Note: the PDK is modified. The flow below ran on ASAP7 with modified .lib files, in which the cells' delays, pin capacitances and power were randomly rescaled. The results are therefore not those of the original ASAP7. The other PDK files (.lef, .gds, wire RC) are unchanged.

===== src/rtl/pipeline_hazard_ctrl.sv =====
// Pipeline hold/flush sequencer: load-use stalls, redirects and LM/SM micro-op expansion.
// Optional perf counters are enabled by defining HAZARD_CTRL_PERF_EN.
module pipeline_hazard_ctrl #(
  parameter int unsigned LOAD_USE_CYCLES = 1,
  parameter logic [3:0]  LM_OPC          = 4'b0110,
  parameter logic [3:0]  SM_OPC          = 4'b0111,
  parameter int unsigned CNT_W           = 16
) (
  input  logic             clk,
  input  logic             reset,
  input  logic [15:0]      id_ir,
  input  logic             rr_src1_used,
  input  logic [2:0]       rr_src1,
  input  logic             rr_src2_used,
  input  logic [2:0]       rr_src2,
  input  logic             ex_is_load,
  input  logic [2:0]       ex_dest,
  input  logic             redirect_rr,
  input  logic             redirect_ex,
`ifdef HAZARD_CTRL_PERF_EN
  input  logic             perf_clr,
  output logic [CNT_W-1:0] perf_stall_cnt,
  output logic [CNT_W-1:0] perf_flush_cnt,
`endif
  output logic             pc_hold,
  output logic             pr1_hold,
  output logic             pr2_hold,
  output logic             flush_pr1,
  output logic             flush_pr2,
  output logic             flush_pr3,
  output logic             modify_ir,
  output logic [2:0]       modify_pr2_ra,
  output logic             first_multiple,
  output logic             multi_busy
);

  localparam int unsigned CW = (LOAD_USE_CYCLES > 1) ? $clog2(LOAD_USE_CYCLES) : 1;
  localparam logic StIdle  = 1'b0;
  localparam logic StMulti = 1'b1;

  logic          state_q, state_d;
  logic [7:0]    mask_q, mask_d;
  logic [CW-1:0] cnt_q, cnt_d;
  logic          hazard, stall, is_multi_op, rr_taken;
  logic [7:0]    cur_mask, rem_mask;
  logic          unused_ir_bits;

  assign unused_ir_bits = ^id_ir[11:8];

  function automatic logic [2:0] lowest_bit(input logic [7:0] m);
    lowest_bit = 3'd0;
    for (int i = 7; i >= 0; i--) begin
      if (m[i]) lowest_bit = 3'(i);
    end
  endfunction

  assign hazard = ex_is_load & ((rr_src1_used & (rr_src1 == ex_dest)) |
                                (rr_src2_used & (rr_src2 == ex_dest)));
  assign stall       = hazard | (cnt_q != '0);
  assign is_multi_op = (id_ir[15:12] == LM_OPC) | (id_ir[15:12] == SM_OPC);
  assign cur_mask    = (state_q == StMulti) ? mask_q : id_ir[7:0];
  assign rem_mask    = cur_mask & (cur_mask - 8'd1);
  assign rr_taken    = ~reset & ~redirect_ex & ~stall & redirect_rr;

  always_comb begin
    pc_hold        = 1'b0;
    pr1_hold       = 1'b0;
    pr2_hold       = 1'b0;
    flush_pr1      = 1'b0;
    flush_pr2      = 1'b0;
    flush_pr3      = 1'b0;
    modify_ir      = 1'b0;
    modify_pr2_ra  = 3'd0;
    first_multiple = 1'b0;
    multi_busy     = ~reset & (state_q == StMulti);
    state_d        = state_q;
    mask_d         = mask_q;
    cnt_d          = cnt_q;
    if (reset) begin
      state_d = StIdle;
      mask_d  = '0;
      cnt_d   = '0;
    end else if (redirect_ex) begin
      flush_pr1 = 1'b1;
      flush_pr2 = 1'b1;
      flush_pr3 = 1'b1;
      state_d   = StIdle;
      mask_d    = '0;
      cnt_d     = '0;
    end else if (stall) begin
      // Walk state is frozen; the stalled micro-op is re-presented afterwards.
      pc_hold   = 1'b1;
      pr1_hold  = 1'b1;
      pr2_hold  = 1'b1;
      flush_pr3 = 1'b1;
      cnt_d     = (cnt_q == '0) ? CW'(LOAD_USE_CYCLES - 1) : cnt_q - CW'(1);
    end else if (redirect_rr) begin
      flush_pr1 = 1'b1;
      flush_pr2 = 1'b1;
      state_d   = StIdle;
      mask_d    = '0;
    end else if ((state_q == StMulti) || is_multi_op) begin
      if (cur_mask == '0) begin
        flush_pr2 = 1'b1;
      end else begin
        modify_ir      = 1'b1;
        modify_pr2_ra  = lowest_bit(cur_mask);
        first_multiple = (state_q == StIdle);
        if (rem_mask != '0) begin
          pc_hold  = 1'b1;
          pr1_hold = 1'b1;
          state_d  = StMulti;
          mask_d   = rem_mask;
        end else begin
          state_d = StIdle;
          mask_d  = '0;
        end
      end
    end
  end

  always_ff @(posedge clk) begin
    state_q <= state_d;
    mask_q  <= mask_d;
    cnt_q   <= cnt_d;
  end

`ifdef HAZARD_CTRL_PERF_EN
  logic stall_evt, flush_evt;
  assign stall_evt = ~reset & ~redirect_ex & stall;
  assign flush_evt = (~reset & redirect_ex) | rr_taken;

  always_ff @(posedge clk) begin
    if (reset || perf_clr) begin
      perf_stall_cnt <= '0;
      perf_flush_cnt <= '0;
    end else begin
      if (stall_evt && (perf_stall_cnt != '1)) perf_stall_cnt <= perf_stall_cnt + 1'b1;
      if (flush_evt && (perf_flush_cnt != '1)) perf_flush_cnt <= perf_flush_cnt + 1'b1;
    end
  end
`else
  logic unused_rr_taken;
  assign unused_rr_taken = rr_taken;
`endif

endmodule


===== config.mk =====
export PLATFORM = asap7
export DESIGN_NAME = pipeline_hazard_ctrl
export DESIGN_NICKNAME = d
export VERILOG_FILES = /design/src/rtl/pipeline_hazard_ctrl.sv
export SDC_FILE = /design/constraint.sdc
export NUM_CORES = 1
export LEC_CHECK = 0
export BUFFER_PORTS_ARGS = -buffer_cell BUFx3_ASAP7_75t_R
export CAP_MARGIN = 20
export CORE_ASPECT_RATIO = 0.5
export CORE_MARGIN = 1
export CORE_UTILIZATION = 40
export CORNER = TC
export CTS_CLUSTER_DIAMETER = 8
export CTS_CLUSTER_SIZE = 8
export DETAILED_ROUTE_END_ITERATION = 10
export PLACE_DENSITY = 0.68
export SYNTH_ARGS = -nofsm -noshare
export SYNTH_HDL_FRONTEND = slang
export SYNTH_SLANG_ARGS = --single-unit
export TC_NLDM_LIB_FILES = /design/modified/asap7sc7p5t_AO_RVT_TT_nldm_211120.lib /design/modified/asap7sc7p5t_INVBUF_RVT_TT_nldm_220122.lib /design/modified/asap7sc7p5t_OA_RVT_TT_nldm_211120.lib /design/modified/asap7sc7p5t_SIMPLE_RVT_TT_nldm_211120.lib /design/modified/asap7sc7p5t_SEQ_RVT_TT_nldm_220123.lib
export TNS_END_PERCENT = 1

===== constraint.sdc =====
# times in ps, capacitances in fF
create_clock -name clk -period 375 [get_ports clk]
set_input_delay 37.5 -clock clk [delete_from_list [all_inputs] [get_ports clk]]
set_output_delay 37.5 -clock clk [all_outputs]
set_load 5 [all_outputs]

===== asap7_excerpts/config.mk =====
# From asap7/config.mk (excerpt)
# The design's config.mk overrides what is set with ?=.
export DONT_USE_CELLS          = *x1p*_ASAP7* *xp*_ASAP7*
export DONT_USE_CELLS          += SDF* ICG*
export IO_PLACER_H             ?= M4
export IO_PLACER_V             ?= M5
export PLACE_DENSITY ?= 0.60
export MIN_ROUTING_LAYER       ?= M2
export MIN_CLK_ROUTING_LAYER   ?= M4
export MAX_ROUTING_LAYER       ?= M7

===== asap7_excerpts/tech.lef =====
# From asap7/lef/asap7_tech_1x_201209.lef (excerpt)
LAYER M1
  TYPE ROUTING ;
  DIRECTION VERTICAL ;
  PITCH 0.036 ;
  WIDTH 0.018 ;
END M1
LAYER M2
  TYPE ROUTING ;
  DIRECTION HORIZONTAL ;
  WIDTH 0.018 ;
  PITCH 0.045 0.036 ;
END M2
LAYER M3
  TYPE ROUTING ;
  DIRECTION VERTICAL ;
  PITCH 0.036 ;
  WIDTH 0.018 ;
END M3
LAYER M4
  TYPE ROUTING ;
  DIRECTION HORIZONTAL ;
  PITCH 0.048 ;
  WIDTH 0.024 ;
END M4
LAYER M5
  TYPE ROUTING ;
  DIRECTION VERTICAL ;
  PITCH 0.048 ;
  WIDTH 0.024 ;
END M5
LAYER M6
  TYPE ROUTING ;
  DIRECTION HORIZONTAL ;
  PITCH 0.064 ;
  WIDTH 0.032 ;
END M6
LAYER M7
  TYPE ROUTING ;
  DIRECTION VERTICAL ;
  PITCH 0.064 ;
  WIDTH 0.032 ;
  TYPE ROUTING ;
  DIRECTION VERTICAL ;
END M7
# From asap7/lef/asap7sc7p5t_28_R_1x_220121a.lef (excerpt)
SITE asap7sc7p5t
  CLASS CORE ;
  SIZE 0.054 BY 0.270 ;
END asap7sc7p5t

===== asap7_excerpts/setRC.tcl =====
# From asap7/setRC.tcl (excerpt)
# kohm/um and fF/um, for estimates until the routed wires are extracted.
set_layer_rc -layer M2 -resistance 4.62311E-02 -capacitance 1.84542E-01
set_layer_rc -layer M3 -resistance 3.63251E-02 -capacitance 1.53955E-01
set_layer_rc -layer M4 -resistance 2.03083E-02 -capacitance 1.89434E-01
set_layer_rc -layer M5 -resistance 1.93005E-02 -capacitance 1.71593E-01
set_layer_rc -layer M6 -resistance 1.18619E-02 -capacitance 1.76146E-01
set_layer_rc -layer M7 -resistance 1.25311E-02 -capacitance 1.47030E-01
set_wire_rc -signal -resistance 3.23151E-02 -capacitance 1.73323E-01
set_wire_rc -clock -resistance 5.13971E-02 -capacitance 1.44549E-01

===== asap7_excerpts/modified/cells.lib =====
/* modified .lib (not the original values) */
/* Excerpt of the modified library that the flow read. It holds, for a selection of cell families,
   the type with the most instances after synthesis (run 1). It also covers part of the worst setup
   path after synthesis (run 1). Some of that path's arcs have their delay table, with only the
   index points near the path's slews and loads. Of an arc's conditions, only those that set its
   delay on the path are kept. The other tables are samples, cut to their first index points. All
   files have the units and conditions of the first. Everything else is left out. */
/* /design/modified/asap7sc7p5t_AO_RVT_TT_nldm_211120.lib (modified) */
library (asap7sc7p5t_AO_RVT_TT_nldm_211120) {
  delay_model : table_lookup;
  capacitive_load_unit (1,ff);
  leakage_power_unit : "1pW";
  time_unit : "1ps";
  voltage_unit : "1V";
  input_threshold_pct_fall : 50;
  input_threshold_pct_rise : 50;
  nom_voltage : 0.7;
  output_threshold_pct_fall : 50;
  output_threshold_pct_rise : 50;
  slew_lower_threshold_pct_fall : 10;
  slew_lower_threshold_pct_rise : 10;
  slew_upper_threshold_pct_fall : 90;
  slew_upper_threshold_pct_rise : 90;
  lu_table_template (delay_template_7x7_x1) {
    variable_1 : input_net_transition;
    variable_2 : total_output_net_capacitance;
  }
  power_lut_template (power_template_7x7_x1) {
    variable_1 : input_transition_time;
    variable_2 : total_output_net_capacitance;
  }
  cell (AO21x1_ASAP7_75t_R) {
    area : 0.08748;
    pin (Y) {
      direction : output;
      function : "(A1 * A2) + (B)";
      max_capacitance : 46.08;
      timing () {
        related_pin : "A2";
        timing_sense : positive_unate;
        timing_type : combinational;
        cell_fall (delay_template_7x7_x1) {
          index_1 ("20, 40, 80");
          index_2 ("2.88, 5.76");
          values ( \
            "30.9365, 40.4126", \
            "36.08, 45.5837", \
            "42.9759, 52.6714" \
          );
        }
      }
    }
    pin (A1) {
      direction : input;
      capacitance : 0.539344;
    }
    pin (A2) {
      direction : input;
      capacitance : 0.552919;
    }
    pin (B) {
      direction : input;
      capacitance : 0.553615;
    }
  }
  cell (AO32x1_ASAP7_75t_R) {
    area : 0.11664;
    leakage_power () {
      value : 141.548;
    }
    pin (Y) {
      direction : output;
      function : "(A1 * A2 * A3) + (B1 * B2)";
      max_capacitance : 46.08;
      internal_power () {
        related_pin : "B2";
        when : "(!A1 * !A2 * !A3 * B1)";
        rise_power (power_template_7x7_x1) {
          index_1 ("5, 10");
          index_2 ("0.72, 1.44, 2.88");
          values ( \
            "0.12328, 0.127751, 0.132358", \
            "0.120251, 0.12467, 0.129394" \
          );
        }
      }
    }
    pin (A1) {
      direction : input;
      capacitance : 0.487327;
    }
    pin (A2) {
      direction : input;
      capacitance : 0.404366;
    }
    pin (A3) {
      direction : input;
      capacitance : 0.451367;
    }
    pin (B1) {
      direction : input;
      capacitance : 0.429759;
    }
    pin (B2) {
      direction : input;
      capacitance : 0.389099;
    }
  }
}
/* /design/modified/asap7sc7p5t_INVBUF_RVT_TT_nldm_220122.lib (modified) */
library (asap7sc7p5t_INVBUF_RVT_TT_nldm_211120) {
  lu_table_template (delay_template_7x7_x1) {
    variable_1 : input_net_transition;
    variable_2 : total_output_net_capacitance;
  }
  cell (BUFx2_ASAP7_75t_R) {
    area : 0.0729;
    pin (Y) {
      direction : output;
      function : "A";
      max_capacitance : 92.16;
      timing () {
        related_pin : "A";
        timing_sense : positive_unate;
        timing_type : combinational;
        cell_fall (delay_template_7x7_x1) {
          index_1 ("40, 80");
          index_2 ("2.88, 5.76, 11.52");
          values ( \
            "38.1006, 44.1245, 55.2027", \
            "48.501, 54.8349, 66.0327" \
          );
        }
      }
    }
    pin (A) {
      direction : input;
      capacitance : 0.544965;
    }
  }
  cell (BUFx3_ASAP7_75t_R) {
    area : 0.08748;
    leakage_power () {
      value : 204.636;
    }
    pin (Y) {
      direction : output;
      function : "A";
      max_capacitance : 92.16;
    }
    pin (A) {
      direction : input;
      capacitance : 0.642182;
    }
  }
  cell (INVx1_ASAP7_75t_R) {
    area : 0.04374;
    leakage_power () {
      value : 51.1588;
    }
    pin (Y) {
      direction : output;
      function : "!A";
      max_capacitance : 46.08;
      timing () {
        related_pin : "A";
        timing_sense : negative_unate;
        timing_type : combinational;
        cell_rise (delay_template_7x7_x1) {
          index_1 ("5, 10, 20");
          index_2 ("0.72, 1.44, 2.88");
          values ( \
            "6.83808, 9.74284, 15.4197", \
            "8.61237, 11.4997, 17.1398", \
            "11.4773, 15.1159, 20.953" \
          );
        }
      }
    }
    pin (A) {
      direction : input;
      capacitance : 0.495942;
    }
  }
}
/* /design/modified/asap7sc7p5t_OA_RVT_TT_nldm_211120.lib (modified) */
library (asap7sc7p5t_OA_RVT_TT_nldm_211120) {
  lu_table_template (delay_template_7x7_x1) {
    variable_1 : input_net_transition;
    variable_2 : total_output_net_capacitance;
  }
  cell (OA21x2_ASAP7_75t_R) {
    area : 0.10206;
    leakage_power () {
      value : 248.951;
    }
    pin (Y) {
      direction : output;
      function : "(A1 * B) + (A2 * B)";
      max_capacitance : 92.16;
    }
    pin (A1) {
      direction : input;
      capacitance : 0.521403;
    }
    pin (A2) {
      direction : input;
      capacitance : 0.549798;
    }
    pin (B) {
      direction : input;
      capacitance : 0.538295;
    }
  }
  cell (OA31x2_ASAP7_75t_R) {
    area : 0.2187;
    pin (Y) {
      direction : output;
      function : "(A1 * B1) + (A2 * B1) + (A3 * B1)";
      max_capacitance : 92.16;
      timing () {
        related_pin : "B1";
        timing_sense : positive_unate;
        timing_type : combinational;
        when : "(A1 * !A2 * !A3)";
        cell_fall (delay_template_7x7_x1) {
          index_1 ("10, 20, 40");
          index_2 ("1.44, 2.88, 5.76");
          values ( \
            "32.0889, 36.808, 44.137", \
            "36.4053, 41.1079, 48.4417", \
            "44.8295, 49.5354, 56.8583" \
          );
        }
      }
    }
    pin (A1) {
      direction : input;
      capacitance : 0.828851;
    }
    pin (A2) {
      direction : input;
      capacitance : 0.833138;
    }
    pin (A3) {
      direction : input;
      capacitance : 0.999822;
    }
    pin (B1) {
      direction : input;
      capacitance : 0.471692;
    }
  }
}
/* /design/modified/asap7sc7p5t_SIMPLE_RVT_TT_nldm_211120.lib (modified) */
library (asap7sc7p5t_SIMPLE_RVT_TT_nldm_211120) {
  lu_table_template (delay_template_7x7_x1) {
    variable_1 : input_net_transition;
    variable_2 : total_output_net_capacitance;
  }
  power_lut_template (power_template_7x7_x1) {
    variable_1 : input_transition_time;
    variable_2 : total_output_net_capacitance;
  }
  cell (AND2x2_ASAP7_75t_R) {
    area : 0.08748;
    leakage_power () {
      value : 175.25;
    }
    pin (Y) {
      direction : output;
      function : "(A * B)";
      max_capacitance : 92.16;
      timing () {
        related_pin : "A";
        timing_sense : positive_unate;
        timing_type : combinational;
        cell_rise (delay_template_7x7_x1) {
          index_1 ("5, 10, 20");
          index_2 ("1.44, 2.88");
          values ( \
            "19.4254, 23.0074", \
            "20.6363, 24.2075", \
            "22.944, 26.5091" \
          );
        }
      }
    }
    pin (A) {
      direction : input;
      capacitance : 0.343161;
    }
    pin (B) {
      direction : input;
      capacitance : 0.373689;
    }
  }
  cell (MAJx2_ASAP7_75t_R) {
    area : 0.13122;
    leakage_power () {
      value : 275.297;
    }
    pin (Y) {
      direction : output;
      function : "(A * B) + (A * C) + (B * C)";
      max_capacitance : 92.16;
      timing () {
        related_pin : "A";
        timing_sense : positive_unate;
        timing_type : combinational;
        cell_rise (delay_template_7x7_x1) {
          index_1 ("5, 10");
          index_2 ("1.44, 2.88");
          values ( \
            "27.6943, 32.6085", \
            "29.5794, 34.4839" \
          );
        }
      }
    }
    pin (A) {
      direction : input;
      capacitance : 0.53188;
    }
    pin (B) {
      direction : input;
      capacitance : 1.00366;
    }
    pin (C) {
      direction : input;
      capacitance : 0.853519;
    }
  }
  cell (NAND2x1_ASAP7_75t_R) {
    area : 0.08748;
    leakage_power () {
      value : 147.802;
    }
    pin (Y) {
      direction : output;
      function : "(!A) + (!B)";
      max_capacitance : 46.08;
    }
    pin (A) {
      direction : input;
      capacitance : 0.752539;
    }
    pin (B) {
      direction : input;
      capacitance : 0.752652;
    }
  }
  cell (NAND2x2_ASAP7_75t_R) {
    area : 0.1458;
    pin (Y) {
      direction : output;
      function : "(!A) + (!B)";
      max_capacitance : 92.16;
      timing () {
        related_pin : "A";
        timing_sense : negative_unate;
        timing_type : combinational;
        cell_rise (delay_template_7x7_x1) {
          index_1 ("10, 20");
          index_2 ("1.44, 2.88, 5.76");
          values ( \
            "19.3224, 24.1439, 33.6329", \
            "25.1902, 30.0909, 39.5028" \
          );
        }
      }
    }
    pin (A) {
      direction : input;
      capacitance : 1.46076;
    }
    pin (B) {
      direction : input;
      capacitance : 1.55004;
    }
  }
  cell (NOR2x1_ASAP7_75t_R) {
    area : 0.08748;
    leakage_power () {
      value : 83.7041;
    }
    pin (Y) {
      direction : output;
      function : "(!A * !B)";
      max_capacitance : 46.08;
      timing () {
        related_pin : "A";
        timing_sense : negative_unate;
        timing_type : combinational;
        cell_rise (delay_template_7x7_x1) {
          index_1 ("5, 10, 20");
          index_2 ("0.72, 1.44, 2.88");
          values ( \
            "12.3449, 16.0767, 23.4285", \
            "14.3448, 18.1061, 25.4961", \
            "17.5202, 21.7056, 29.1352" \
          );
        }
      }
    }
    pin (A) {
      direction : input;
      capacitance : 1.0314;
    }
    pin (B) {
      direction : input;
      capacitance : 1.0477;
    }
  }
  cell (OR3x1_ASAP7_75t_R) {
    area : 0.08748;
    leakage_power () {
      value : 94.835;
    }
    pin (Y) {
      direction : output;
      function : "(A) + (B) + (C)";
      max_capacitance : 46.08;
    }
    pin (A) {
      direction : input;
      capacitance : 0.514613;
    }
    pin (B) {
      direction : input;
      capacitance : 0.481164;
    }
    pin (C) {
      direction : input;
      capacitance : 0.481413;
    }
  }
  cell (OR4x1_ASAP7_75t_R) {
    area : 0.10206;
    pin (Y) {
      direction : output;
      function : "(A) + (B) + (C) + (D)";
      max_capacitance : 46.08;
      timing () {
        related_pin : "B";
        timing_sense : positive_unate;
        timing_type : combinational;
        cell_fall (delay_template_7x7_x1) {
          index_1 ("10, 20");
          index_2 ("0.72, 1.44");
          values ( \
            "55.1541, 61.517", \
            "58.5566, 64.9026" \
          );
        }
      }
    }
    pin (A) {
      direction : input;
      capacitance : 0.518672;
    }
    pin (B) {
      direction : input;
      capacitance : 0.480114;
    }
    pin (C) {
      direction : input;
      capacitance : 0.476566;
    }
    pin (D) {
      direction : input;
      capacitance : 0.493492;
    }
  }
  cell (XNOR2x2_ASAP7_75t_R) {
    area : 0.16038;
    leakage_power () {
      value : 186.864;
    }
    pin (Y) {
      direction : output;
      function : "(A * B) + (!A * !B)";
      max_capacitance : 92.16;
      timing () {
        related_pin : "A";
        timing_sense : positive_unate;
        timing_type : combinational;
        when : "B";
        cell_rise (delay_template_7x7_x1) {
          index_1 ("5, 10");
          index_2 ("1.44, 2.88");
          values ( \
            "35.3037, 41.2617", \
            "37.1651, 43.1223" \
          );
        }
      }
      internal_power () {
        related_pin : "B";
        when : "!A";
        rise_power (power_template_7x7_x1) {
          index_1 ("5, 10, 20");
          index_2 ("1.44, 2.88, 5.76");
          values ( \
            "0.509279, 0.51743, 0.52544", \
            "0.505161, 0.512975, 0.520692", \
            "0.499098, 0.506912, 0.515067" \
          );
        }
      }
    }
    pin (A) {
      direction : input;
      capacitance : 0.855936;
    }
    pin (B) {
      direction : input;
      capacitance : 0.827506;
    }
  }
}
/* /design/modified/asap7sc7p5t_SEQ_RVT_TT_nldm_220123.lib (modified) */
library (asap7sc7p5t_SEQ_RVT_TT_nldm_220123) {
  lu_table_template (delay_template_7x7) {
    variable_1 : input_net_transition;
    variable_2 : total_output_net_capacitance;
  }
  power_lut_template (passive_power_template_7x1) {
    variable_1 : input_transition_time;
  }
  cell (DFFHQNx1_ASAP7_75t_R) {
    area : 0.2916;
    leakage_power () {
      value : 209.061;
    }
    pin (QN) {
      direction : output;
      function : "IQN";
      max_capacitance : 46.08;
      timing () {
        related_pin : "CLK";
        timing_sense : non_unate;
        timing_type : rising_edge;
        cell_fall (delay_template_7x7) {
          index_1 ("5, 10");
          index_2 ("1.44, 2.88");
          values ( \
            "55.1857, 64.2499", \
            "57.0795, 66.1446" \
          );
        }
      }
    }
    pin (CLK) {
      direction : input;
      capacitance : 0.403526;
      internal_power () {
        when : "(!D * !QN)";
        fall_power (passive_power_template_7x1) {
          index_1 ("5, 10, 20");
          values ( \
            "0.619744, 0.616037, 0.609666" \
          );
        }
      }
    }
    pin (D) {
      direction : input;
      capacitance : 0.474999;
    }
    ff (IQN,IQNN) {
      clocked_on : "CLK";
      next_state : "!D";
    }
  }
}

Results with the modified .lib:
Yosys cells after proc, flatten, opt, wreduce, memory -nomap -nowiden
Index checks and enable logic that the tools add are counted.

word-level totals
  register bits after elaboration = 10
  bits of input ports = 32
  output and inout port bits = 12
  logic and storage cells = 84

operators by class
  add/sub/neg operators = 2
  equal/unequal tests = 5
  muxes and demuxes = 57
  bitwise gates (word level) = 11
  reduce and logical (&&, ||, !) cells = 6

operators with widths
  kind                                                  count
  two-way mux 3 bit                                     14
  two-way mux 8 bit                                     5
  two-way mux 1 bit                                     38
  bitwise AND 8 bit                                     1
  equality test 4 x 3 -> 1 bit (second input constant)  2
  zero test 8 bit                                       1
  nonzero test 8 bit                                    1
  subtractor 8 x 1 -> 8 bit (second input constant)     1
  equality test 3 bit                                   2
  bitwise AND 1 bit                                     4
  NOT 1 bit                                             3
  OR 1 bit                                              3
  AND reduction 3 bit                                   1
  inequality test 2 bit (second input constant)         1
  nonzero test 2 bit                                    1
  OR reduction 2 bit                                    1
  logical OR 1 bit                                      1
  subtractor 1 bit (second input constant)              1

Depth between registers and ports, before layout
Gate-level depths: netlist (run 1).

  depth in word-level cells = 15
  gate-level depth with buffers = 9
  gate-level depth less buffers = 6

Least setup slack after synthesis (run 1)
Ideal clock, no wire load.

  path type = register -> output
  start point = reg state_q
  end point = out pr1_hold
  data arrival time = 353.6 ps
  data required time = 337.5 ps
  setup slack = -16.1 ps
  stages on the path, launching flop included = 9
  buffers on the path = 2
  cell sequence = DFFHQNx1 BUFx6f NAND2x2 OAI21x1 OR2x2 OA31x2 OR4x1 AO21x1 BUFx2

between the ends
  longest elaborated chain between the ends = 11
  elaborated cells between the ends (all ways) = 13
  classes of those cells = 1 x add/sub; 8 x mux; 1 x bitwise; 3 x reduce/logical

RTL lines
  item                                line  RTL
  from (decl)                         41    logic state_q, state_d;
  from (signal assigned)              123   state_q <= state_d;
  two-way mux 8 bit                   61    assign cur_mask = (state_q == StMulti) ? mask_q : id_ir[7:0];
  subtractor 8 x 1 -> 8 bit           62    assign rem_mask = cur_mask & (cur_mask - 8'd1);
  bitwise AND 8 bit                   62
  nonzero test 8 bit                  109   if (rem_mask != '0) begin
  two-way mux 1 bit (2 in a row)      n/a
  two-way mux 1 bit (*) (5 in a row)  n/a
  to (decl)                           26    output logic pr1_hold,

Every way passes the cells marked *; elsewhere a longest branch is shown, timed or not.

Worst setup path after layout (run 1)
  start point = reg state_q
  end point = out pc_hold

between the ends
  longest elaborated chain between the ends = 11
  elaborated cells between the ends (all ways) = 13
  classes of those cells = 1 x add/sub; 8 x mux; 1 x bitwise; 3 x reduce/logical

RTL lines
  item                       line  RTL
  two-way mux 8 bit          61
  subtractor 8 x 1 -> 8 bit  62
  bitwise AND 8 bit          62
  nonzero test 8 bit         109
  two-way mux 1 bit          109
  two-way mux 1 bit          103   if (cur_mask == '0) begin
  two-way mux 1 bit (*)      102   end else if ((state_q == StMulti) || is_multi_op) begin
  two-way mux 1 bit (*)      97    end else if (redirect_rr) begin
  two-way mux 1 bit (*)      90    end else if (stall) begin
  two-way mux 1 bit (*)      83    end else if (redirect_ex) begin
  two-way mux 1 bit (*)      79    if (reset) begin
  to (decl)                  25    output logic pc_hold,

Marks and branches as above.

Cells and area after synthesis (run 1), for the excerpt's cell types
instances and area
  cell type         count  area of all instances (µm²)
  INVx1             13     0.569
  AO32x1            10     1.166
  AND2x2            10     0.875
  BUFx3             10     0.875
  AO21x1            9      0.787
  DFFHQNx1          8      2.333
  OR3x1             8      0.700
  NOR2x1            7      0.612
  XNOR2x2           6      0.962
  BUFx2             6      0.437
  OA21x2            5      0.510
  NAND2x1           3      0.262
  OA31x2            2      0.437
  OR4x1             2      0.204
  NAND2x2           1      0.146
  MAJx2             1      0.131
  other types (11)  24     2.960
  total             125    13.968

Worst setup path after synthesis (run 1), arc by arc
Ideal clock, no wire load.

launch
  path type = register -> output
  clock arrival at the launching flip-flop = 0.0 ps

arcs
  cell type  timing arc  edge in and out  input transition (ps)  fanout  load capacitance (fF)  arc delay (ps)
  DFFHQNx1   CLK -> QN   rise -> fall     0.0                    3       2.06                   57.2
  BUFx6f     A -> Y      fall -> fall     31.9                   10      5.76                   30.9
  NAND2x2    A -> Y      fall -> rise     13.6                   2       1.54                   21.8
  OAI21x1    B -> Y      rise -> fall     23.6                   6       3.57                   25.6
  OR2x2      A -> Y      fall -> fall     33.5                   2       0.84                   45.2
  OA31x2     B1 -> Y     fall -> fall     15.1                   1       0.48                   31.1
  OR4x1      B -> Y      fall -> fall     11.5                   2       1.00                   58.1
  AO21x1     A2 -> Y     fall -> fall     25.0                   2       5.54                   41.0
  BUFx2      A -> Y      fall -> fall     40.6                   1       5.00                   42.7

at the end point
  data arrival time = 353.6 ps
  data required time = 337.5 ps
  setup slack = -16.1 ps

Results with the modified .lib:
==> results of run 1 <==
[cell usage in the layout, fill, tap and decap left out, drive strengths merged]
master and count:
AND4 4, AND2 10, OAI21 3, DFFHQN 8
AO22 1, BUF 63, OR3 8, OR2 2
AO21 11, AO32 10, OA21 5, AO211 1
AOI21 4, OA31 2, NOR2 7, AND3 2
MAJ 1, NAND2 4, OR4 2, NOR3 1
INV 13, OA211 2, XNOR2 6
[path summary, 6_finish.rpt]
kind                          startpoint                endpoint  slack [ps]
setup / recovery    state_q$_SDFFE_PP0P_                 pc_hold         -48
hold reg to reg   mask_q[7]$_SDFFE_PP0P_  mask_q[7]$_SDFFE_PP0P_          66
setup reg to reg    state_q$_SDFFE_PP0P_  mask_q[3]$_SDFFE_PP0P_          41
hold / removal                  id_ir[1]  mask_q[1]$_SDFFE_PP0P_          21
[state kept, by name, summed over array words and instances (netlist names)]
register  flops
state_q       1
mask_q        7
[where the power goes]
part,internal [mW],switching (mW),total (mW)
clock network,0.00994,0.00840,0.0183
registers,0.0277,0.000125,0.0278
logic,0.0235,0.0136,0.0371
[critical path, cell delays in order (launching register included)]
cell and delay [ps]:
DFFHQNx1 72, BUFx3 37, NAND2x2 24, OAI21x1 19, OR2x2 43, OA31x2 32, OR4x1 57, AO21x2 33
BUFx6f 24
[per-layer routing]
layer | part of all wire (%) | track usage, %
M2 | 37 | 12.1
M3 | 45 | 13.0
M4 | 11 | 3.30
M5 | 6.2 | 2.33
M6 | 0 | 0
M7 | 0 | 0
[cell type report]
type | count | area share (%)
Inverter | 13 | 3.05
Clock buffer | 3 | 1.14
Timing Repair Buffer | 60 | 29.1
Multi-Input combinational cell | 86 | 49.9
Tap cell | 30 | 4.58
Sequential cell | 8 | 12.2
[per-stage QoR]
step,hold slack [ps],worst slack (ps),cells
2_1_floorplan,64.6,0.535,125
3_3_place_gp,65.4,-2.04,193
3_5_place_dp,66.4,-2.59,193
4_1_cts,19.8,-47.1,200
5_1_grt,19.2,-61.9,200
6_report,20.7,-48.0,200
[what timing repair did]
action / in CTS / in global routing
hold buffers: 0 / 0
pin swaps: 10 / 3
endpoints found under the setup margin: 7 / 7
gates resized for setup: 10 / 0
setup buffers: 4 / 0
[cells by family (layout without fill, tap and decap cells)]
family                   count (synthesis)  count (layout)  share of synthesized area [%]
AO/OA/AOI/OAI                           39              39                           32.4
AND/OR/NAND/NOR                         40              40                           27.6
XOR/XNOR                                 6               6                           6.89
flip-flops                               8               8                           16.7
buffers and inverters                   31              76                           15.6
adder cells (fa/ha/maj)                  1               1                          0.939
==> results by group, run 1 <==
Floorplanning
  – Core Region: 33.7 um2
  – Die area: between 60 and 70 um2
  – Io pins: 44
  – Effective utilization at floorplan: 41.5%
  – Num rows: 15
  – DIE WIDTH: 10.4 um
  – Die height: 6.18 um

Clock network
  – Worst-Skew Late Latency: around 44 ps
  – Clock buffer depth: 2
  – # H-tree levels: 1
  – Reg clk slew, reported paths: 17 ps
  – TritonCTS clock tree: built
  – Root buffer cell: BUFx2
  – Num CTS Buffers: 3
  – Clk sink count: 8

Global routing
  – Vias in the first global route: 1,254
  – First-pass GRT wire length: 510 um
  – All-layer global routing usage: 6.29%
  – GRT overflow: 0
  – Largest net degree at the start of global routing: 10

Setup path
  – Worst EP arrival: 386 ps
  – Critical path required time: approximately 340 ps
  – Critical Path End Type: output port
  – Depth of the most critical reg-to-reg path: 9
  – Type of the worst setup path: flop to output port
  – Worst-path maximum fanout: 5
  – Startpoint Class: flop

Timing
  – RSZ-0062 raised after global routing: yes
  – Final WS setup: -48.0 ps
  – Pins over their slew limit: 0
  – Worst rel slew slack: 71.8%
  – Clk_skew: just over 2 ps
  – Final worst path period share: 113%
  – Endpoints failing hold: 0
  – Total Negative Setup Slacks: -222 ps
  – Least-Margin Pin Slew: 90.2 ps
  – Min Tclk post-route: 423 ps
  – Fmax: 2360 MHz
  – # setup viols final: 7

Pwr
  – Worst VDD drop: 1040 uV
  – Power per cell area: between 4000 and 5000 mW/mm2
  – Final Power: 83.3 uW
  – Pleak: 21.1 nW

Detailed routing
  – Via count: around 1.3k
  – Detailed-routing wirelength on M2: 114 um
  – Post-route ant nets: 0
  – M3 Wirelength: 140 um
  – WL M4: approximately 34 um
  – Total iterations of the first detailed-routing run: 4
  – WL/cell: 1.54 um
  – DRT iter0 DRCs: 31
  – # DRC: 0
  – Final wirelength: 308 um
  – Via/cell ratio: ~6.4

Placed design
  – Placed cell area: 18.2 um2
  – Dpl hpwl: roughly 260 um
  – GPL Wtd Cong: between 0.5 and 0.6
  – PortBufs: 38

Layout
  – Final Util: 56.8%
  – Share of layout cells above drive strength 1: 58.2%
  – Layout area overhead: 36.8%
  – Area of the multi-input gates: ~9.5 um2
  – Fillers: 194
  – Fin nets: 204
  – Ant diodes: 0
  – Final Instance Area: 19.1 um2
  – Total area of sequential cells: ~2.3 um2

Logic synthesis
  – Mean post-synth cell area: 0.112 um2
  – Yosys warns: 1
  – Ys flop type: DFFHQNx1
  – Mapped cell area: 14.0 um2
  – Top cell type by total area after synthesis: DFFHQNx1
  – Post-synth cell types: 27
  – Sequential area share after synthesis: 16.7%
  – Cells after synthesis: about 130
  – Most frequent cell after synthesis: INVx1
  – Ys async rst share: 0%
  – Syn nets: 157
  – Synth cell count leaders: INVx1 (13), AND2x2 (10), AO32x1 (10), BUFx3 (10), AO21x1 (9)
  – Main area contributors after synthesis: DFFHQNx1 (17%), AO32x1 (8.4%), XNOR2x2 (6.9%)
  – Seq cells post-synth: 8
  – Area share of the largest cell type after synthesis: 16.7%

Job
  – Max-cap check violation count: 0

Min path
  – Min-Delay Path Class: primary input to flop
  – Hold depth: 2

Run status
  – Failing checks: setup timing
  – Status: finished with violations
Note: power is estimated with default switching activity, not from simulation.
==> inputs of run 2 (changes only) <==
==> constraint.sdc (replaced) <==
# times in ps, capacitances in fF
create_clock -name clk -period 390 [get_ports clk]
set_input_delay 39 -clock clk [delete_from_list [all_inputs] [get_ports clk]]
set_output_delay 39 -clock clk [all_outputs]
set_load 5 [all_outputs]
Results with the modified .lib:
==> run 2 against run 1 <==
The run still ends with setup timing unresolved. Routed wire length shrank 1.9%. Global-route usage down 0.29 points. Combinational power decreased by 7.3%. Worst hold slack about the same. Non-clock buffer count fell by 5. Core utilization is 1.3 points lower. Count of clock-buffer cells in the layout unchanged. Die area stayed put. First-iteration DRC count increased by 45%. Sequential power is 4% lower.
==> results by group, run 2 (synthesized netlist as in run 1, its figures left out) <==
Layout
  – Final Non-Filler Cells: 195 (was 200)
  – Most frequent cells in the layout: BUFx3 (49), INVx1 (12), AO32x1 (10) (was BUFx3 (54), INVx1 (12), AND2x2 (10), AO32x1 (10))
  – Share of layout cells above drive strength 1: 56.4% (was 58.2%)
  – Largest register FFs: 7 (unchanged)
  – Final Util: 55.5% (was 56.8%)
  – Layout area overhead: 33.7% (was 36.8%)
  – Biggest regs: mask_q x7, state_q x1 (unchanged)
  – Ant diodes: 0 (unchanged)
  – Fin nets: 199 (was 204)
  – Final Instance Area: 18.7 um2 (was 19.1 um2)
  – Most common cell after layout, fill and taps aside: BUFx3 (unchanged)
  – Biggest register: mask_q (unchanged)

Setup path
  – Critical Path End Type: output port (unchanged)
  – Depth of the most critical reg-to-reg path: 9 (unchanged)
  – Worst r2r dst: mask_q[3]$_SDFFE_PP0P_ (unchanged)
  – Worst EP arrival: 383 ps (was 386 ps)
  – Type of the worst setup path: flop to output port (unchanged)
  – FF-to-FF Start: state_q$_SDFFE_PP0P_ (unchanged)
  – Reg2Reg Setup Slack: 67 ps (was 41 ps)
  – Critical path required time: 351 ps (was 338 ps)
  – Worst-path maximum fanout: 6 (was 5)
  – Startpoint Class: flop (unchanged)
  – Critical Path Start: state_q$_SDFFE_PP0P_ (unchanged)

Global routing
  – M2 Usage GRT: 12.1% (about the same)
  – Largest net degree at the start of global routing: 10 (unchanged)
  – GR Util M3: 12.2% (was 13.0%)
  – First-pass GRT wire length: 499 um (was 510 um)
  – Vias in the first global route: 1,266 (was 1,254)
  – All-layer global routing usage: 6.00% (was 6.29%)
  – Gr busiest metal: M3 (unchanged)
  – GRT overflow: 0 (unchanged)
  – Routing usage on M4: 2.49% (was 3.30%)

Clock network
  – Reg clk slew, reported paths: 19 ps (was 17 ps)
  – Clk sink count: 8 (unchanged)
  – Clock buffer depth: 2 (unchanged)
  – TritonCTS clock tree: built (unchanged)
  – Worst-Skew Late Latency: 44 ps (about the same)
  – Num CTS Buffers: 3 (unchanged)
  – Root buffer cell: BUFx2 (unchanged)
  – Hold buffers post-CTS: 0 (unchanged)
  – # H-tree levels: 1 (unchanged)

Detailed routing
  – Via count: 1,242 (was 1,272)
  – Via/cell ratio: 6.37 (was 6.36)
  – Total iterations of the first detailed-routing run: 4 (unchanged)
  – Post-route ant nets: 0 (unchanged)
  – DRT iter0 DRCs: 45 (was 31)
  – Final wirelength: 302 um (was 308 um)
  – WL/cell: 1.55 um (was 1.54 um)
  – # DRC: 0 (unchanged)

Floorplanning
  – Effective utilization at floorplan: 41.5% (unchanged)
  – Core Region: 33.7 um2 (unchanged)
  – Die area: 64.0 um2 (unchanged)
  – Io pins: 44 (unchanged)
  – DIE WIDTH: 10.4 um (unchanged)
  – Die height: 6.18 um (unchanged)
  – Num rows: 15 (unchanged)

Timing
  – Final WS setup: -32.5 ps (was -48.0 ps)
  – RSZ-0062 raised after global routing: yes (unchanged)
  – Worst hold slack: 20.7 ps (about the same)
  – Min Tclk post-route: 422 ps
  – Pins over their slew limit: 0 (unchanged)
  – Least-Margin Pin Slew: 92.1 ps (was 90.2 ps)
  – Final worst path period share: 108%
  – Fmax: roughly 2400 MHz
  – Worst rel slew slack: 71.2% (was 71.8%)
  – Total Negative Setup Slacks: -131 ps (was -222 ps)
  – # setup viols final: 6 (was 7)
  – Clk_skew: 3.14 ps (was 2.04 ps)
  – Endpoints failing hold: 0 (unchanged)

Placed design
  – PortBufs: 38 (unchanged)
  – Place WS: 9.28 ps (was -2.59 ps)
  – Dpl hpwl: 246 um (was 256 um)
  – Placed cell area: 17.3 um2 (was 18.2 um2)
  – GPL Wtd Cong: 0.549 (was 0.522)
  – Dpl cells: 183 (was 193)

Pwr
  – Final Power: 78.8 uW (was 83.3 uW)
  – Worst VDD drop: 1010 uV (was 1040 uV)
  – Pleak: 20.4 nW (was 21.1 nW)
  – Power per cell area: 4220 mW/mm2 (was 4360 mW/mm2)

Run status
  – Status: finished with violations (unchanged)
  – Failing checks: setup timing (unchanged)

Min path
  – Min-delay src: id_ir[1] (unchanged)
  – Hold depth: 2 (unchanged)
  – Hold Path End: mask_q[1]$_SDFFE_PP0P_ (unchanged)
  – Min-Delay Path Class: primary input to flop (unchanged)

Job
  – Max-cap check violation count: 0 (unchanged)
run 2: worst max-delay path by stage:
stage,cells past startpoint,to,slack (ps)
CTS,7,pr1_hold,-31
global placement,8,pc_hold,11
detailed placement,8,pr1_hold,9
floorplan,8,pr1_hold,1
global route,7,pr1_hold,-44
finish,7,pr1_hold,-32
run 2: report_power, final:
part           switching, mW  total (mW)  internal, mW
combinational         0.0128      0.0344        0.0216
sequential          0.000107      0.0267        0.0266
clock                0.00809      0.0177       0.00957
run 2: what timing repair did:
| item | in CTS | in global routing |
|---|---|---|
| setup buffers | 7 | 1 |
| gates cloned | 1 | 0 |
| setup endpoints to repair | 5 | 7 |
| resized for setup | 11 | 0 |
| pin swaps | 8 | 3 |
run 2: layer usage:
| metal | vias up | routed length (um) |
|---|---|---|
| M6 | 0 | 0 |
| M4 | 27 | 28 |
| M3 | 68 | 135 |
| M7 | - | 0 |
| M2 | 634 | 112 |
| M5 | 0 | 25 |
| M1 | 513 | - |
run 2: critical path: stages, from the launching register on:
cell	delay, ps
DFFHQNx1	69
BUFx6f	32
OR3x1	52
AO21x2	36
OA21x2	30
OR4x1	64
AO21x1	28
BUFx3	28
run 2: final cells by class:
class | instances | area [um2]
tap | 30 | 0.875
fill | 196 | 15.0
sequential | 8 | 2.33
clock buffer | 3 | 0.219
multi-input combinational | 86 | 9.58
timing repair buffer | 55 | 5.09
inverter | 13 | 0.583
==> inputs of run 3 (changes only) <==
==> constraint.sdc (replaced) <==
# times in ps, capacitances in fF
create_clock -name clk -period 390 [get_ports clk]
set_input_delay 19.5 -clock clk [delete_from_list [all_inputs] [get_ports clk]]
set_output_delay 19.5 -clock clk [all_outputs]
set_load 5 [all_outputs]
Results with the modified .lib:
==> run 3 against run 2 <==
The flow still finishes with violations (setup timing). Sequential cell count unchanged. Largest power group unchanged. Final cell count decreased by 2.1%. Highest routed layer unchanged. Clock skew is 0.78 ps lower. Fmax up 2.6%. Count of clock-buffer cells in the layout unchanged. Core utilization is 1.9 points lower. Sequential power is essentially flat. Critical endpoint is now pc_hold. Global-route usage is 0.059 points lower. Critical path type unchanged.
==> results by group, run 3 (synthesized netlist as in run 1, its figures left out) <==
Pwr
  – Worst VDD drop: 1110 uV (was 1010 uV)
  – Final Power: 77.4 uW (was 78.8 uW)
  – Power per cell area: 4290 mW/mm2 (was 4220 mW/mm2)
  – Internal: 57.1 uW (was 57.8 uW)
  – Clock Power Share: 22.3% (was 22.4%)
  – Sw power: 20.3 uW (was 21.0 uW)
  – Comb power frac: 43.2% (was 43.7%)
  – Pleak: 18.8 nW (was 20.4 nW)
  – Seq pwr share: 34.6% (was 33.9%)
  – Sw Share: 26.2% (was 26.7%)

Timing
  – Final WS setup: -22.0 ps (was -32.5 ps)
  – Pins over their slew limit: 0 (unchanged)
  – Fmax: 2430 MHz (was 2370 MHz)
  – Clk_skew: 2.36 ps (was 3.14 ps)
  – Final worst path period share: 106% (was 108%)
  – Endpoints failing hold: 0 (unchanged)
  – Worst rel slew slack: 72.6% (was 71.2%)
  – Worst hold slack: 3.76 ps (was 20.7 ps)
  – Least-Margin Pin Slew: 87.6 ps (was 92.1 ps)
  – Total Negative Setup Slacks: -62.4 ps (was -131 ps)
  – # setup viols final: 4 (was 6)
  – RSZ-0062 raised after global routing: yes (unchanged)
  – Min Tclk post-route: 412 ps (was 422 ps)

Floorplanning
  – Die area: 64.0 um2 (unchanged)
  – Core Region: 33.7 um2 (unchanged)
  – DIE WIDTH: 10.4 um (unchanged)
  – Effective utilization at floorplan: 41.5% (unchanged)
  – Io pins: 44 (unchanged)
  – Die height: 6.18 um (unchanged)
  – Num rows: 15 (unchanged)

Setup path
  – Type of the worst setup path: flop to output port (unchanged)
  – Reg2Reg Setup Slack: 63 ps (was 67 ps)
  – Worst-path maximum fanout: 5 (was 6)
  – Worst EP arrival: 392 ps (was 383 ps)
  – FF-to-FF Start: state_q$_SDFFE_PP0P_ (unchanged)
  – CP max stage cell: DFFHQNx1 (unchanged)
  – Startpoint Class: flop (unchanged)
  – Critical Path End Type: output port (unchanged)
  – Worst r2r dst: state_q$_SDFFE_PP0P_ (was mask_q[3]$_SDFFE_PP0P_)
  – Max incr delay on CP: 72 ps (was 69 ps)
  – Critical path required time: 371 ps (was 351 ps)
  – CP Cell Sequence: BUFx6f -> OR3x1 -> AO21x2 -> OA21x2 -> OR4x1 -> AO21x1 -> BUFx3 (unchanged)
  – Depth of the most critical reg-to-reg path: 6 (was 9)

Min path
  – Hold Path End: mask_q[1]$_SDFFE_PP0P_ (unchanged)
  – Min-delay src: id_ir[1] (unchanged)
  – Min-Delay Path Class: primary input to flop (unchanged)
  – Hold depth: 2 (unchanged)

Clock network
  – TritonCTS clock tree: built (unchanged)
  – # H-tree levels: 1 (unchanged)
  – Clock buffer depth: 2 (unchanged)
  – Worst-Skew Late Latency: 43 ps (was 44 ps)
  – Reg clk slew, reported paths: 17 ps (was 19 ps)
  – Hold buffers post-CTS: 0 (unchanged)
  – Num CTS Buffers: 3 (unchanged)
  – Root buffer cell: BUFx2 (unchanged)
  – Clk sink count: 8 (unchanged)

Global routing
  – First-pass GRT wire length: 486 um (was 499 um)
  – All-layer global routing usage: 5.95% (was 6.00%)
  – Largest net degree at the start of global routing: 11 (was 10)
  – GRT overflow: 0 (unchanged)
  – Vias in the first global route: 1,201 (was 1,266)

Detailed routing
  – WL/cell: 1.56 um (was 1.55 um)
  – Via count: 1,241 (was 1,242)
  – WL M4: 36 um (was 28 um)
  – Total iterations of the first detailed-routing run: 2 (was 4)
  – # DRC: 0 (unchanged)
  – DRT iter0 DRCs: 19 (was 45)
  – Highest routed layer: M5 (unchanged)
  – Post-route ant nets: 0 (unchanged)
  – Final wirelength: 298 um (was 302 um)
  – Via/cell ratio: 6.50 (was 6.37)
  – M3 Wirelength: 125 um (was 135 um)
  – Detailed-routing wirelength on M2: 110 um (was 112 um)

Run status
  – Failing checks: setup timing (unchanged)
  – Status: finished with violations (unchanged)

Placed design
  – Dpl hpwl: 232 um (was 246 um)
  – Place WS: 20.4 ps (was 9.28 ps)
  – GPL Wtd Cong: 0.526 (was 0.549)
  – Placed cell area: 17.1 um2 (was 17.3 um2)
  – PortBufs: 38 (unchanged)

Layout
  – Fillers: 180 (was 196)
  – Most frequent cells in the layout: BUFx3 (47), INVx1 (12), AND2x2 (10), AO32x1 (10) (was BUFx3 (49), INVx1 (12), AO32x1 (10))
  – Biggest regs: mask_q x7, state_q x1 (unchanged)
  – Most common cell after layout, fill and taps aside: BUFx3 (unchanged)
  – Layout area overhead: 29.1% (was 33.7%)
  – Biggest register: mask_q (unchanged)
  – Final Instance Area: 18.0 um2 (was 18.7 um2)
  – Share of layout cells above drive strength 1: 55.3% (was 56.4%)
  – Fin nets: 195 (was 199)
  – Largest register FFs: 7 (unchanged)
  – Ant diodes: 0 (unchanged)

Job
  – Max-cap check violation count: 0 (unchanged)
run 3: changes by cell type in the layout (fill, tap and decap cells not counted), sizes merged:
cell,before,now
BUF,58,54
run 3: worst max-delay path by stage:
stage / endpoint / slack [ps] / cells after the start / startpoint
floorplan: pr1_hold / 17 / 8 / state_q$_SDFFE_PP0P_
global placement: pc_hold / 24 / 7 / state_q$_SDFFE_PP0P_
detailed placement: pc_hold / 20 / 7 / state_q$_SDFFE_PP0P_
CTS: pc_hold / -19 / 7 / state_q$_SDFFE_PP0P_
global route: pc_hold / -32 / 7 / state_q$_SDFFE_PP0P_
finish: pc_hold / -22 / 7 / state_q$_SDFFE_PP0P_
run 3: what timing repair did:
action | CTS | global route
setup endpoints to repair | 3 | 4
gates resized for setup | 2 | 0
setup buffers | 6 | 0
gates cloned | 2 | 0
pin swaps | 6 | 1
run 3: layout make-up:
cell class | count | area (um2) | share of cell area [%]
clock buffers | 3 | 0.219 | 1.21
flip-flops and latches | 8 | 2.33 | 12.9
multi-input cells | 86 | 9.48 | 52.5
inverters | 13 | 0.583 | 3.23
repair buffers | 51 | 4.55 | 25.2
well taps | 30 | 0.875 | 4.85
run 3: power by group through the flow:
stage          clock network, mW  logic, mW  registers (mW)
3_5_place_dp                   0     0.0323          0.0276
3_3_place_gp                   0     0.0322          0.0276
4_1_cts                   0.0174     0.0334          0.0267
5_1_grt                   0.0188     0.0346          0.0267
6_report                  0.0172     0.0334          0.0268
2_1_floorplan                  0     0.0209          0.0276
run 3: routing by layer:
layer	GRT usage (%)	up-vias
M1	-	504
M5	2.69	0
M2	12.0	614
M7	0	-
M6	0	0
M4	2.80	24
M3	11.6	99
run 3: stage by stage:
| step | utilization, % | cells |
|---|---|---|
| after global routing | 53.5 | 191 |
| after floorplan | - | 125 |
| final | 53.5 | 191 |
| after global placement | 50.6 | 180 |
| after CTS | 53.5 | 191 |
| after detailed placement | 50.6 | 180 |
run 3: worst max-delay path: cells and delay by family, from the launching register on:
kind / cells / cell delay, ps
AND/OR/NAND/NOR: 2 / 116
flip-flops: 1 / 72
AO/OA/AOI/OAI: 3 / 98
buffers and inverters: 2 / 62
